## src/rtl/mem_access_sched.sv

```systemverilog
// Round-robin, release-time-gated scheduler sharing one RAM port among NUM_LANES delayed-access FIFOs.
// Grants are decided combinationally and registered; the granted lane is masked for one cycle while its FIFO head refreshes.
module mem_access_sched #(
    parameter int unsigned NUM_LANES = 4,
    parameter int unsigned ADDR_W    = 5,
    parameter int unsigned TIME_W    = 16
) (
    input  logic                          clk,
    input  logic                          reset,
    input  logic                          stall_i,
    input  logic [TIME_W-1:0]             count,
    input  logic [NUM_LANES-1:0]          lane_valid,
    input  logic [NUM_LANES*TIME_W-1:0]   lane_out_time,
    input  logic [NUM_LANES*ADDR_W-1:0]   lane_addr,
    output logic [NUM_LANES-1:0]          lane_pop,
    output logic                          RAM_en,
    output logic [ADDR_W-1:0]             RAM_Addr_o,
    output logic [$clog2(NUM_LANES)-1:0]  grant_lane,
    output logic                          late_o,
    output logic [15:0]                   late_cnt
);

    localparam int unsigned LW = $clog2(NUM_LANES);

    typedef enum logic [1:0] {
        IDLE  = 2'd0,
        ISSUE = 2'd1,
        STALL = 2'd2
    } state_t;

    state_t                 r_state;
    state_t                 w_state_nxt;
    logic [NUM_LANES-1:0]   r_pop;
    logic                   r_ram_en;
    logic [ADDR_W-1:0]      r_addr;
    logic [LW-1:0]          r_grant;
    logic                   r_late;
    logic [15:0]            r_late_cnt;
    logic [LW-1:0]          r_rr_ptr;
    logic [NUM_LANES-1:0]   r_mask;

    logic [TIME_W-1:0]      w_diff;
    logic [NUM_LANES-1:0]   w_due;
    logic [NUM_LANES-1:0]   w_late;
    logic [NUM_LANES-1:0]   w_elig;
    logic                   w_found;
    logic [LW-1:0]          w_gidx;
    logic [LW-1:0]          w_cand;
    logic                   w_grant;

    // Wrap-safe due test: the sign of (count - release) decides due/not-yet.
    always_comb begin
        w_diff = '0;
        w_due  = '0;
        w_late = '0;
        for (int unsigned k = 0; k < NUM_LANES; k++) begin
            w_diff    = count - lane_out_time[k*TIME_W +: TIME_W];
            w_due[k]  = ~w_diff[TIME_W-1];
            w_late[k] = w_due[k] && (w_diff != '0);
        end
    end

    assign w_elig = lane_valid & w_due & ~r_mask;

    always_comb begin
        w_found = 1'b0;
        w_gidx  = '0;
        w_cand  = '0;
        for (int unsigned i = 0; i < NUM_LANES; i++) begin
            w_cand = r_rr_ptr + LW'(i);
            if (!w_found && w_elig[w_cand]) begin
                w_found = 1'b1;
                w_gidx  = w_cand;
            end
        end
    end

    always_comb begin
        w_state_nxt = r_state;
        w_grant     = 1'b0;
        unique case (r_state)
            IDLE, ISSUE: begin
                if (stall_i) begin
                    w_state_nxt = STALL;
                end else if (w_found) begin
                    w_state_nxt = ISSUE;
                    w_grant     = 1'b1;
                end else begin
                    w_state_nxt = IDLE;
                end
            end
            // Releasing the stall arbitrates in the same cycle.
            STALL: begin
                if (stall_i) begin
                    w_state_nxt = STALL;
                end else if (w_found) begin
                    w_state_nxt = ISSUE;
                    w_grant     = 1'b1;
                end else begin
                    w_state_nxt = IDLE;
                end
            end
            default: w_state_nxt = IDLE;
        endcase
    end

    always_ff @(posedge clk or posedge reset) begin
        if (reset) begin
            r_state    <= IDLE;
            r_pop      <= '0;
            r_ram_en   <= 1'b0;
            r_addr     <= '0;
            r_grant    <= '0;
            r_late     <= 1'b0;
            r_late_cnt <= '0;
            r_rr_ptr   <= '0;
            r_mask     <= '0;
        end else begin
            r_state  <= w_state_nxt;
            r_pop    <= '0;
            r_ram_en <= 1'b0;
            r_late   <= 1'b0;
            r_mask   <= '0;
            if (w_grant) begin
                r_pop    <= NUM_LANES'(1) << w_gidx;
                r_ram_en <= 1'b1;
                r_addr   <= lane_addr[w_gidx*ADDR_W +: ADDR_W];
                r_grant  <= w_gidx;
                r_late   <= w_late[w_gidx];
                r_rr_ptr <= w_gidx + LW'(1);
                r_mask   <= NUM_LANES'(1) << w_gidx;
                if (w_late[w_gidx] && (r_late_cnt != '1)) begin
                    r_late_cnt <= r_late_cnt + 16'd1;
                end
            end
        end
    end

    assign lane_pop   = r_pop;
    assign RAM_en     = r_ram_en;
    assign RAM_Addr_o = r_addr;
    assign grant_lane = r_grant;
    assign late_o     = r_late;
    assign late_cnt   = r_late_cnt;

endmodule

```

## config.mk

```make
export PLATFORM = asap7
export DESIGN_NAME = mem_access_sched
export DESIGN_NICKNAME = d
export VERILOG_FILES = /design/src/rtl/mem_access_sched.sv
export SDC_FILE = /design/constraint.sdc
export NUM_CORES = 1
export LEC_CHECK = 0
export BUFFER_PORTS_ARGS = -buffer_cell BUFx2_ASAP7_75t_R
export CAP_MARGIN = 10
export CELL_PAD_IN_SITES_DETAIL_PLACEMENT = 1
export CELL_PAD_IN_SITES_GLOBAL_PLACEMENT = 1
export CORE_MARGIN = 1
export CORE_UTILIZATION = 46
export CORNER = WC
export DETAILED_ROUTE_END_ITERATION = 10
export PLACE_DENSITY_LB_ADDON = 0.1
export SETUP_SLACK_MARGIN = 20.0
export SLEW_MARGIN = 15
export SYNTH_ARGS = -nofsm -noshare
export SYNTH_HDL_FRONTEND = slang
export SYNTH_SLANG_ARGS = --single-unit
```

## constraint.sdc

```tcl
# times in ps, capacitances in fF
create_clock -name clk -period 1690 [get_ports clk]
set_input_delay 338 -clock clk [delete_from_list [all_inputs] [get_ports clk]]
set_output_delay 338 -clock clk [all_outputs]
set_load 3 [all_outputs]
```

**Word level (Yosys, flattened, before mapping)**

Cells that the tools add are included.

- Muxes and demuxes: 27
- Divide/modulo/power cells: 0
- Equal/unequal tests: 3
- Order comparisons: 5
- Add/sub/neg operators: 9
- Bitwise logic cells: 7
- Reductions and logical operators: 18
- $mul: 1
- Shift-type cells: 2

Operator list:

| cell | count |
|---|---|
| nonzero test 16 bit | 4 |
| subtractor 16 bit | 4 |
| indexed part select 20 x 6 -> 5 bit | 1 |
| adder 16 x 1 -> 16 bit, second input constant | 1 |
| != test 16 bit, second input constant | 1 |
| less-than comparator 2 x 3 -> 1 bit, second input constant | 5 |
| 2-to-1 mux 1 bit | 15 |
| 2-to-1 mux 2 bit | 6 |
| binary-select mux 1 bit (select 2 bit) | 5 |
| bitwise AND 4 bit | 2 |
| logical AND 1 bit | 8 |
| multiplier 2 x 3 -> 5 bit, second input constant | 1 |
| adder 2 x 1 -> 2 bit, second input constant | 2 |
| adder 2 bit, second input constant | 2 |
| 2-to-1 mux 4 bit | 1 |
| NOT 1 bit | 4 |
| NOT 4 bit | 1 |
| << shifter 1 x 2 -> 4 bit, first input constant | 1 |
| zero test 1 bit | 3 |
| OR reduction 3 bit | 1 |
| equality test 2 x 1 -> 1 bit, second input constant | 1 |
| equality test 2 bit, second input constant | 1 |
| zero test 2 bit | 1 |
| AND reduction 2 bit | 1 |

- Logic and storage cells: 80
- Flip-flop bits (word level): 33
- Latch bits: 0
- Output and inout bits: 29
- Memories: 0
- ROM bits: 0
- Memory bits (writable): 0
- Input bits: 107

**Longest topological paths before layout**

Gate-level depths: netlist of run 1.

- Word-level depth: 20
- Gate-level depth with buffers: 19
- Gate-level depth less buffers: 15

**Least setup slack after synthesis of run 1**

Ideal clock, no wire load.

- Path type: in2reg
- Start: input count[14]
- End: register r_late_cnt[6] (netlist: late_cnt[6])
- Setup time: 39.1 ps
- Required time: 1650.9 ps
- Stages: 19
- Path buffers: 4
- Data arrival time: 1106.6 ps
- Path slack: 544.3 ps
- Cell sequence: BUFx2 > XNOR2x2 > INVx1 > OR4x1 > OR3x1 > AO21x1 > NAND2x1 > XNOR2x2 > AO32x1 > AO221x1 > OA211x2 > NOR2x1 > BUFx3 > AO21x1 > OA211x2 > BUFx6f > BUFx12f > AND3x1 > XNOR2x1

- Cells in the longest elaborated chain, start to end: 20
- Elaborated cells on any way between the ends: 47
- Those cells by class: add/sub (4); mux (21); bitwise (6); reduce/logical (16)

RTL lines:

| what | line | text |
|---|---|---|
| from (decl) | 11 | `input logic [TIME_W-1:0] count,` |
| subtractor 16 bit | 57 | `w_diff = count - lane_out_time[k*TIME_W +: TIME_W];` |
| NOT 1 bit | 58 | `w_due[k] = ~w_diff[TIME_W-1];` |
| bitwise AND 4 bit (2 in series) | 63 | `assign w_elig = lane_valid & w_due & ~r_mask;` |
| binary-select mux 1 bit (select 2 bit) | 71 | `if (!w_found && w_elig[w_cand]) begin` |
| 2-to-1 mux 1 bit (implied by the code) | 71 |  |
| 2-to-1 mux 1 bit | 71 |  |
| zero test 1 bit | 71 |  |
| logical AND 1 bit | 71 |  |
| (+3 left out) | n/a |  |
| 2-to-1 mux 1 bit | 71 |  |
| zero test 1 bit | 71 |  |
| logical AND 1 bit | 71 |  |
| 2-to-1 mux 2 bit or 2-to-1 mux 1 bit (tied branches) | 71 |  |
| binary-select mux 1 bit (select 2 bit) or 2-to-1 mux 1 bit (tied branches) | 132, 85, 96 |  |
| 2-to-1 mux 1 bit, on equally long branches | 132, 94 |  |
| logical AND 1 bit or 2-to-1 mux 1 bit (tied branches) | n/a |  |
| AND reduction 2 bit (no source line) (*) | n/a |  |
| to (signal assigned) | 133 | `r_late_cnt <= r_late_cnt + 16'd1;` |
| to (decl) | 38 | `logic [15:0] r_late_cnt;` |

Mark *: on every way between the ends. The rest lies on a longest branch, timed or not. The select of a mux whose other input is x is not followed.
A chain may end at the register's enable or synchronous reset.

**Final worst setup path of run 1**

- Start: input count[3]
- End: register r_late_cnt[1] (netlist: late_cnt[1])

The elaborated chain is that of the path after synthesis.

==> results of run 1 <==
-- state kept, by name, summed over array words and instances, names as in the netlist --
name,count
r_mask,4
r_rr_ptr,2
r_state,2
RAM_Addr_o,5
grant_lane,2
late_o,1
late_cnt,16
-- worst max-delay path: cells and delay by family --
family	cells	cell delay [ps]
xor+xnor	3	140
simple gates	3	194
compound gates	9	487
buf+inv	1	57
-- worst paths after layout --
| check | from | to | slack [ps] | cells after the start |
|---|---|---|---|---|
| hold reg to reg | grant_lane[0]$_DFFE_PP0P_ | grant_lane[0]$_DFFE_PP0P_ | 84 | 1 |
| max in group asynchronous | reset | r_rr_ptr[1]$_DFFE_PP0P_ | 1332 | 2 |
| setup reg to reg | r_rr_ptr[0]$_DFFE_PP0P_ | late_cnt[1]$_DFFE_PP0P_ | 878 | 12 |
| hold / removal | grant_lane[0]$_DFFE_PP0P_ | grant_lane[0]$_DFFE_PP0P_ | 84 | 1 |
| min in group asynchronous | reset | RAM_Addr_o[1]$_DFFE_PP0P_ | 305 | 2 |
| setup / recovery | count[3] | late_cnt[1]$_DFFE_PP0P_ | 513 | 16 |
-- layout by cell type (no fill, tap or decap), types with 2 or more instances in the layout --
master	n
AOI21x1	9
AND5x1	7
NOR2x1	16
OA21x2	23
AO32x1	5
OR5x1	3
XNOR2x2	79
OR2x2	12
OAI21x1	8
OR3x1	12
OR4x1	6
AO221x1	13
AND4x1	17
NAND3x1	3
NAND2x1	25
OA31x2	3
XOR2x2	20
INVx4	2
INVx3	2
MAJx2	44
BUFx2	136
AOI22x1	4
AO22x1	3
AOI221x1	4
DFFASRHQNx1	32
TIEHIx1	32
AO31x2	3
INVx1	103
AND3x1	36
AND2x2	43
BUFx4	5
XNOR2x1	8
OA211x2	11
AO21x1	40
-- routing by layer --
layer | vias up | global-route usage, %
M3 | 265 | 21.70
M7 | - | 0
M1 | 2393 | -
M5 | 0 | 2.633
M4 | 73 | 2.326
M2 | 3229 | 18.29
M6 | 0 | 0
-- power by group --
group	switching (W)	internal, W	leakage, nW
sequential	0.00000774	0.0000281	80.3
combinational	0.0000530	0.0000537	757
clock	0.00000630	0.00000653	15.0
-- logic make-up (layout without fill, tap and decap cells) --
family / after synthesis / after routing / share of synthesized area (%)
adders and majority gates: 44 / 44 / 7.695
buffers and inverters: 133 / 250 / 9.541
AOI/OAI and AO/OA: 132 / 132 / 21.05
DFF: 32 / 32 / 16.17
and+or+nand+nor: 182 / 182 / 22.46
other: 1 / 32 / 0.05830
xor gates and xnor gates: 107 / 107 / 23.03
-- area by class of cell --
type	count	area, sq um	area share, %
Multi-Input combinational cell	465	55.70	63.67
Sequential cell	32	12.13	13.87
Timing Repair Buffer	136	9.914	11.33
Inverter	106	4.724	5.400
Tap cell	94	2.741	3.133
Tie cell	32	1.400	1.600
Clock buffer	6	0.7144	0.8167
Clock inverter	2	0.1604	0.1833
-- through the flow --
step | power, W | std cells | setup slack (ps) | hold slack (ps)
3_3_place_gp | 0.0001427 | 865 | 446.6 | 83.61
5_1_grt | 0.0001631 | 873 | 487.8 | 86.53
2_1_floorplan | 0.0001276 | 662 | 544.3 | 79.59
4_1_cts | 0.0001571 | 873 | 514.5 | 83.78
3_5_place_dp | 0.0001443 | 865 | 428.6 | 84.02
6_report | 0.0001561 | 873 | 513.5 | 83.99
==> reports/metrics.csv, run 1 <==
metric,value,unit
M2 wire length,583,microns
TritonCTS Sinks,32,
synth unique cells,44,
core area,161.7,sq um
Vias,5960,
final instance area,87.48,sq um
Worst EP required,1735,ps
vias per inst,6.827,
placement row count,47,
Post-CTS Resized,0,
Hold Fails Final Rpt,0,
# port buffers,135,
Root Buffer,BUFx4,
clock latency on the worst-skew pair,80,ps
First DRT Iteration DRCs,130,
Tightest Hold Check Type,flip-flop to flip-flop,
Avg Inst Size Synth,0.1189,sq um
DR WL M3,878,microns
Post-DRT Antenna Nets,0,
post-place instance area,86.61,sq um
worst-case clock skew,5.930,ps
CTS tree,done,
die width,14.77,microns
Worst slew margin,28.07,%
top cell type by total area after synthesis,XNOR2x2,
Setup Buffers After CTS,0,
top cell type's share of synthesized area,16.89,%
clk buf depth,2,
#FFs+latches synth,32,
cell area power density,1785,nW/um^2
H-tree depth,2,
Worst path slowest cell,OA211x2,
"Top cell by count, worst path",OA211x2,
uppermost routed layer,M5,
Syn. warnings,1,
DR DRC count,0,
CTS Hold Bufs,0,
Static Leak,852.2,nW
crit path cell chain,BUFx2 > XNOR2x2 > OA211x2 > OA31x2 > OA211x2 > OA21x2 > XNOR2x1 > AND4x1 > AOI21x1 > AO221x1 > OA211x2 > NOR2x1 > AO221x1 > OA211x2 > AND3x1 > XNOR2x1,
Synth async-reset ratio,100.0,%
detailed placer's ending HPWL,1.485,mm
WL/cell,1.912,microns
Most used DFF post-synth,DFFASRHQNx1,
largest net degree at the start of global routing,33,
share of post-route cells with drive strength above 1,50.19,%
final core utilization,54.09,%
clock transition at the registers of the reported paths,31,ps
Setup crit start kind,input port,
fill count,1272,
Total Wirelength,1.669,mm
GRT overflow,0,
max-cap violation count,0,
count of pins over their slew limit,0,
fin crit period,1177,ps
Pre-antenna DRT Iters,4,
Tcrit/Tclk final,69.62,%
sequential-to-total area share from yosys stat,16.17,%
Cells after Synth,631,
total negative setup slack,0,ps
die area,218.2,sq um
worst slew pin tran,230.2,ps
area grow syn2layout,16.59,%
"count leader, synth",INVx1,
status,completed,
aggregate global-route resource usage,9.366,%
IO Count,136,
Post-synth top cells,"INVx1 (104), XNOR2x2 (79), MAJx2 (44), AND2x2 (43), AO21x1 (40)",
M4 wire length,135,microns
gpl congestion,0.5610,
critical path class,input port to flip-flop,
first-pass GRT wire length,2.672,mm
critical path's largest stage delay,81,ps
die height,14.77,microns
TritonCTS Buffers,5,
fmax,850.0,MHz
ranking of synthesized cells by area,"XNOR2x2 (17%), DFFASRHQNx1 (16%), MAJx2 (7.7%)",
Starting Density,46.39,%
Crit Path Max Fanout,17,
vias in the first global route,6083,
crit path capture type,flip-flop,
Final nets,885,
Peak VDD IR,0.6846,mV
mapped cell area,75.03,sq um
RSZ-0062 raised after global routing,no,
CP arrival,1221,ps
Inserted Diodes,0,
# setup viols final,0,
No activity file was read; power rests on OpenSTA's default activity.
==> run 2: changes to the inputs <==
- ABC_AREA: default -> 1
- clock period: 1690 -> 1100 ps (I/O delays scaled with it)
==> reports/metrics.csv, run 2 <==
metric,value,unit,change
die area,318.0,sq um,+46%
CTS Hold Bufs,0,,unchanged
TritonCTS Buffers,5,,unchanged
Tcrit/Tclk final,87.53,%,
GRT overflow,0,,unchanged
placement row count,58,,+23%
First DRT Iteration DRCs,60,,-54%
Post-synth top cells,"NAND2x1 (153), INVx1 (152), NOR2x1 (152), OAI21x1 (100), XOR2x2 (95)",,
largest net degree at the start of global routing,33,,unchanged
mapped cell area,115.3,sq um,+54%
#FFs+latches synth,32,,unchanged
"count leader, synth",NAND2x1,,
Crit Path Max Fanout,15,,-2
die width,17.83,microns,+21%
worst-case clock skew,4.351,ps,-1.579 ps
ranking of synthesized cells by area,"XOR2x2 (13%), NAND2x1 (12%), NOR2x1 (12%)",,
final core utilization,51.69,%,-2.4 points
Tightest Hold Check Type,flip-flop to flip-flop,,
fin crit period,962.8,ps,
cell area power density,2425,nW/um^2,+36%
vias per inst,6.362,,-6.8%
share of post-route cells with drive strength above 1,32.21,%,-18 points
status,completed,,
total negative setup slack,0,ps,unchanged
Total Wirelength,2.457,mm,+47%
Synth async-reset ratio,100.0,%,unchanged
vias in the first global route,8512,,+40%
aggregate global-route resource usage,9.615,%,+0.25 points
DR DRC count,0,,unchanged
"Top cell by count, worst path",OAI21x1,,
Pre-antenna DRT Iters,3,,-1
post-place instance area,126.8,sq um,+46%
Setup crit start kind,input port,,
most frequent cells in the layout,"NAND2x1 (153), NOR2x1 (152), INVx1 (151)",,
Worst EP required,1149,ps,-586 ps
Worst slew margin,34.81,%,+6.7 points
top cell type's share of synthesized area,13.21,%,-3.7 points
Vias,8264,,+39%
fmax,1039,MHz,
Syn. warnings,1,,unchanged
r2r startpoint,late_cnt[0]$_DFFE_PP0P_,,
Post-CTS Resized,0,,unchanged
gpl congestion,0.5943,,+5.9%
hold slack,101.1,ps,+17.12 ps
clk buf depth,2,,unchanged
detailed placer's ending HPWL,2.271,mm,+53%
top cell type by total area after synthesis,XOR2x2,,
Static Leak,1218,nW,+43%
IO Count,136,,unchanged
worst setup path start,count[6],,
Root Buffer,BUFx4,,
sequential-to-total area share from yosys stat,10.52,%,-5.6 points
TritonCTS Sinks,32,,unchanged
die height,17.83,microns,+21%
CTS tree,done,,
hold path start,RAM_Addr_o[1]$_DFFE_PP0P_,,
first-pass GRT wire length,4.037,mm,+51%
Setup Buffers After CTS,0,,unchanged
area grow syn2layout,10.67,%,
crit path capture type,flip-flop,,
Post-DRT Antenna Nets,0,,unchanged
Most used DFF post-synth,DFFASRHQNx1,,
core area,246.9,sq um,+53%
FF-to-FF setup slack,297,ps,-581 ps
CP arrival,1011,ps,-210 ps
clock latency on the worst-skew pair,79,ps,about the same
WL/cell,1.891,microns,-1.1%
Starting Density,46.71,%,+0.31 points
critical path's largest stage delay,88,ps,+6 ps
Final nets,1290,,+46%
RSZ-0062 raised after global routing,no,,
Peak VDD IR,2.207,mV,+220%
max-cap violation count,0,,unchanged
# port buffers,135,,unchanged
critical path class,input port to flip-flop,,
Worst path slowest cell,XNOR2x2,,
Avg Inst Size Synth,0.1121,sq um,-5.7%
synth unique cells,38,,-14%
crit path cell chain,BUFx2 > XNOR2x2 > NAND2x2 > NOR2x1 > NAND2x1 > AOI21x1 > OAI21x1 > NAND2x1 > OAI21x1 > NAND2x1 > NAND2x2 > OAI21x1 > NAND2x2 > OAI21x1 > NAND2x1 > AOI21x1 > OAI21x1 > BUFx2 > OAI21x1 > NAND2x2,,
final instance area,127.6,sq um,+46%
H-tree depth,2,,unchanged
Cells after Synth,1029,,+63%
# setup viols final,0,,unchanged
"most common cell after layout, fill and taps aside",NAND2x1,,
clock transition at the registers of the reported paths,29,ps,-2 ps
Inserted Diodes,0,,unchanged
max reg flops,16,,unchanged
Worst Path Buf+Inv,2,,+1
count of pins over their slew limit,0,,unchanged
worst slew pin tran,208.6,ps,-21.59 ps
crit-path leading delay family,compound AO/OA/AOI/OAI gates,,
Hold Fails Final Rpt,0,,unchanged
run 2: cell types whose count changed in the layout (fill, tap and decap cells not counted), moves of 39 or more:
cell	change
NOR2x1	+136
XNOR2x2	-39
MAJx2	-42
NAND2x1	+128
INVx1	+48
AOI21x1	+73
XOR2x2	+75
OAI21x1	+92
run 2: path summary, 6_finish.rpt:
path,to,depth (start not counted)
min reg2reg,RAM_Addr_o[1]$_DFFE_PP0P_,2
min,RAM_Addr_o[1]$_DFFE_PP0P_,2
min in group asynchronous,late_cnt[9]$_DFFE_PP0P_,2
max reg2reg,late_cnt[7]$_DFFE_PP0P_,17
max,late_cnt[1]$_DFFE_PP0P_,20
max in group asynchronous,RAM_Addr_o[4]$_DFFE_PP0P_,2
run 2: worst reg2reg max path, delay by kind of cell (launching register included):
family | cells | stage delay [ps]
DFF | 1 | 124
and+or+nand+nor | 14 | 470
buffers and inverters | 3 | 182
run 2: area by class of cell:
class                      count  area (sq um)
clock buffer                   7        0.7873
fill                        1942         119.3
inverter                     168         7.698
multi-input combinational    800         91.72
sequential                    32         12.13
tap                          116         3.383
tie                           32         1.400
timing repair buffer         144         10.51
run 2: cells by family (layout without fill, tap and decap cells):
kind of cell	count (synthesis)	in the layout	synth area share, %
xor+xnor	145	145	20.29
flops	32	32	10.52
simple gates	405	405	34.46
compound gates	248	248	24.55
fa+ha+maj	2	2	0.2276
buf+inv	196	319	9.912
other cells	1	32	0.03793
run 2: through the flow:
stage	total power [W]	worst slack, ps	instances
2_1_floorplan	0.0002640	198.8	1060
3_3_place_gp	0.0002912	62.44	1292
3_5_place_dp	0.0002935	49.90	1292
4_1_cts	0.0003127	138.5	1299
5_1_grt	0.0003266	98.63	1299
6_report	0.0003095	137.2	1299
run 2: power by group:
group          leakage (nW)  internal (W)  switching (W)
combinational          1140     0.0000952       0.000157
clock                  13.4     0.0000101     0.00000892
sequential             66.7     0.0000321     0.00000483
run 2: per-layer routing:
layer | global-route usage (%) | wire length [microns]
M7 | 0 | 0
M6 | 0 | 0
M5 | 1.850 | 65
M4 | 1.972 | 135
M3 | 22.04 | 1309
M2 | 20.32 | 947
==> run 3: changes to the inputs <==
- ABC_AREA: 1 -> default
- CORE_UTILIZATION: 46 -> 43
==> reports/metrics.csv, run 3 (same netlist as run 1, synthesis figures left out) <==
metric,value,unit,change
Crit Path Max Fanout,17,,+2
crit path cell chain,BUFx2 > XNOR2x2 > OA211x2 > OA31x2 > OA211x2 > OA21x2 > XNOR2x1 > AND4x1 > AOI21x1 > AO221x1 > OA211x2 > NOR2x1 > AO221x1 > OA211x2 > AND3x1 > XNOR2x1,,
die area,231.3,sq um,-27%
Worst slew margin,33.06,%,-1.8 points
die height,15.21,microns,-15%
clock latency on the worst-skew pair,79,ps,about the same
area grow syn2layout,17.59,%,
dpl ws,32.54,ps,-17.36 ps
critical path's largest stage delay,80,ps,-8 ps
total negative setup slack,0,ps,unchanged
gpl congestion,0.5607,,-5.7%
vias in the first global route,6245,,-27%
most frequent cells in the layout,"BUFx2 (148), INVx1 (103), XNOR2x2 (79)",,
Hold Fails Final Rpt,0,,unchanged
Setup crit start kind,input port,,
status,completed,,
clk buf depth,2,,unchanged
fmax,1014,MHz,-2.3%
max-cap violation count,0,,unchanged
# port buffers,135,,unchanged
die width,15.21,microns,-15%
Setup Buffers After CTS,0,,unchanged
dpl cells,877,,-32%
Worst Path Buf+Inv,1,,-1
Inserted Diodes,0,,unchanged
"most common cell after layout, fill and taps aside",BUFx2,,
share of post-route cells with drive strength above 1,50.82,%,+19 points
CTS Hold Bufs,0,,unchanged
placement row count,48,,-17%
Setup WS post-layout,114.3,ps,-22.94 ps
crit path capture type,flip-flop,,
Final nets,895,,-31%
Pre-antenna DRT Iters,4,,+1
aggregate global-route resource usage,9.313,%,-0.30 points
Vias,6078,,-26%
Tightest Hold Check Type,flip-flop to flip-flop,,
GRT overflow,0,,unchanged
vias per inst,6.868,,+8.0%
TritonCTS Buffers,5,,unchanged
Worst path slowest cell,OA211x2,,
CP arrival,1031,ps,+19 ps
Post-CTS Resized,0,,unchanged
DR DRC count,0,,unchanged
crit-path leading delay family,compound AO/OA/AOI/OAI gates,,
Peak VDD IR,0.9264,mV,-58%
count of pins over their slew limit,0,,unchanged
Starting Density,43.94,%,-2.8 points
H-tree depth,2,,unchanged
Static Leak,860.2,nW,-29%
hold slack,83.28,ps,-17.83 ps
Tcrit/Tclk final,89.61,%,+2.1 points
core area,170.8,sq um,-31%
Root Buffer,BUFx4,,
max reg flops,16,,unchanged
fin crit period,985.7,ps,+22.94 ps
largest net degree at the start of global routing,33,,unchanged
first-pass GRT wire length,2.835,mm,-30%
Total Wirelength,1.777,mm,-28%
cell area power density,2757,nW/um^2,+14%
clock transition at the registers of the reported paths,29,ps,about the same
critical path class,input port to flip-flop,,
fill count,1269,,-35%
Post-DRT Antenna Nets,0,,unchanged
# setup viols final,0,,unchanged
WL/cell,2.008,microns,+6.2%
First DRT Iteration DRCs,154,,+160%
Worst EP required,1145,ps,-3 ps
CTS tree,done,,
RSZ-0062 raised after global routing,no,,
final core utilization,51.67,%,about the same
worst-case clock skew,5.322,ps,+0.9712 ps
detailed placer's ending HPWL,1.554,mm,-32%
TritonCTS Sinks,32,,unchanged
IO Count,136,,unchanged
final non-filler cell total,885,,-32%
worst slew pin tran,214.2,ps,+5.618 ps
"Top cell by count, worst path",OA211x2,,
==> run 3: cell count changes in the layout (fill, tap and decap cells not counted), sizes merged, moves of 12 or more <==
cell	delta
AND3	+29
NOR2	-140
INV	-62
OAI21	-92
AND2	+22
NAND2	-155
XOR2	-75
AND4	+17
MAJ	+42
NAND3	-24
AO221	+12
AOI21	-73
XNOR2	+37
==> run 3: path summary, 6_finish.rpt <==
kind	start	endpoint	slack (ps)	depth (start not counted)
worst max-delay path	count[4]	late_cnt[1]$_DFFE_PP0P_	114	16
worst min-delay path	grant_lane[0]$_DFFE_PP0P_	grant_lane[0]$_DFFE_PP0P_	83	1
worst max register to register	r_rr_ptr[0]$_DFFE_PP0P_	late_cnt[1]$_DFFE_PP0P_	324	12
worst min register to register	grant_lane[0]$_DFFE_PP0P_	grant_lane[0]$_DFFE_PP0P_	83	1
max in group asynchronous	reset	r_state[1]$_DFF_PP0_	860	2
min in group asynchronous	reset	late_cnt[3]$_DFFE_PP0P_	192	2
==> run 3: cell type report <==
type,instances,area (sq um),area share [%]
Clock buffer,8,0.8311,0.9420
Multi-Input combinational cell,465,55.70,63.13
Timing Repair Buffer,146,10.64,12.06
Tap cell,96,2.799,3.173
Sequential cell,32,12.13,13.75
Tie cell,32,1.400,1.587
Inverter,106,4.724,5.354
==> run 3: worst reg2reg max path: cells and delay by family (launching register included) <==
family,cells,stage delay [ps]
flops,1,149
simple gates,5,249
compound gates,5,234
buf+inv,1,75
xor+xnor,1,38
==> run 3: report_power, final <==
part | internal [W] | switching (W)
Clock | 0.0000102 | 0.00000900
Combinational | 0.0000841 | 0.0000842
Sequential | 0.0000431 | 0.0000118
==> run 3: metal layers <==
metal / GRT usage (%) / up-vias / wire length, microns
M6: 0 / 0 / 0
M7: 0 / - / 0
M3: 21.37 / 278 / 936
M1: - / 2414 / -
M5: 2.878 / 0 / 81
M2: 18.38 / 3317 / 628
M4: 2.147 / 69 / 131
==> run 3: metrics by stage <==
| step | cell area [sq um] | total power (W) |
|---|---|---|
| 2_1_floorplan | 76.38 | 0.0001957 |
| 3_3_place_gp | 87.39 | 0.0002222 |
| 3_5_place_dp | 87.39 | 0.0002249 |
| 4_1_cts | 88.22 | 0.0002442 |
| 5_1_grt | 88.22 | 0.0002536 |
| 6_report | 88.22 | 0.0002432 |
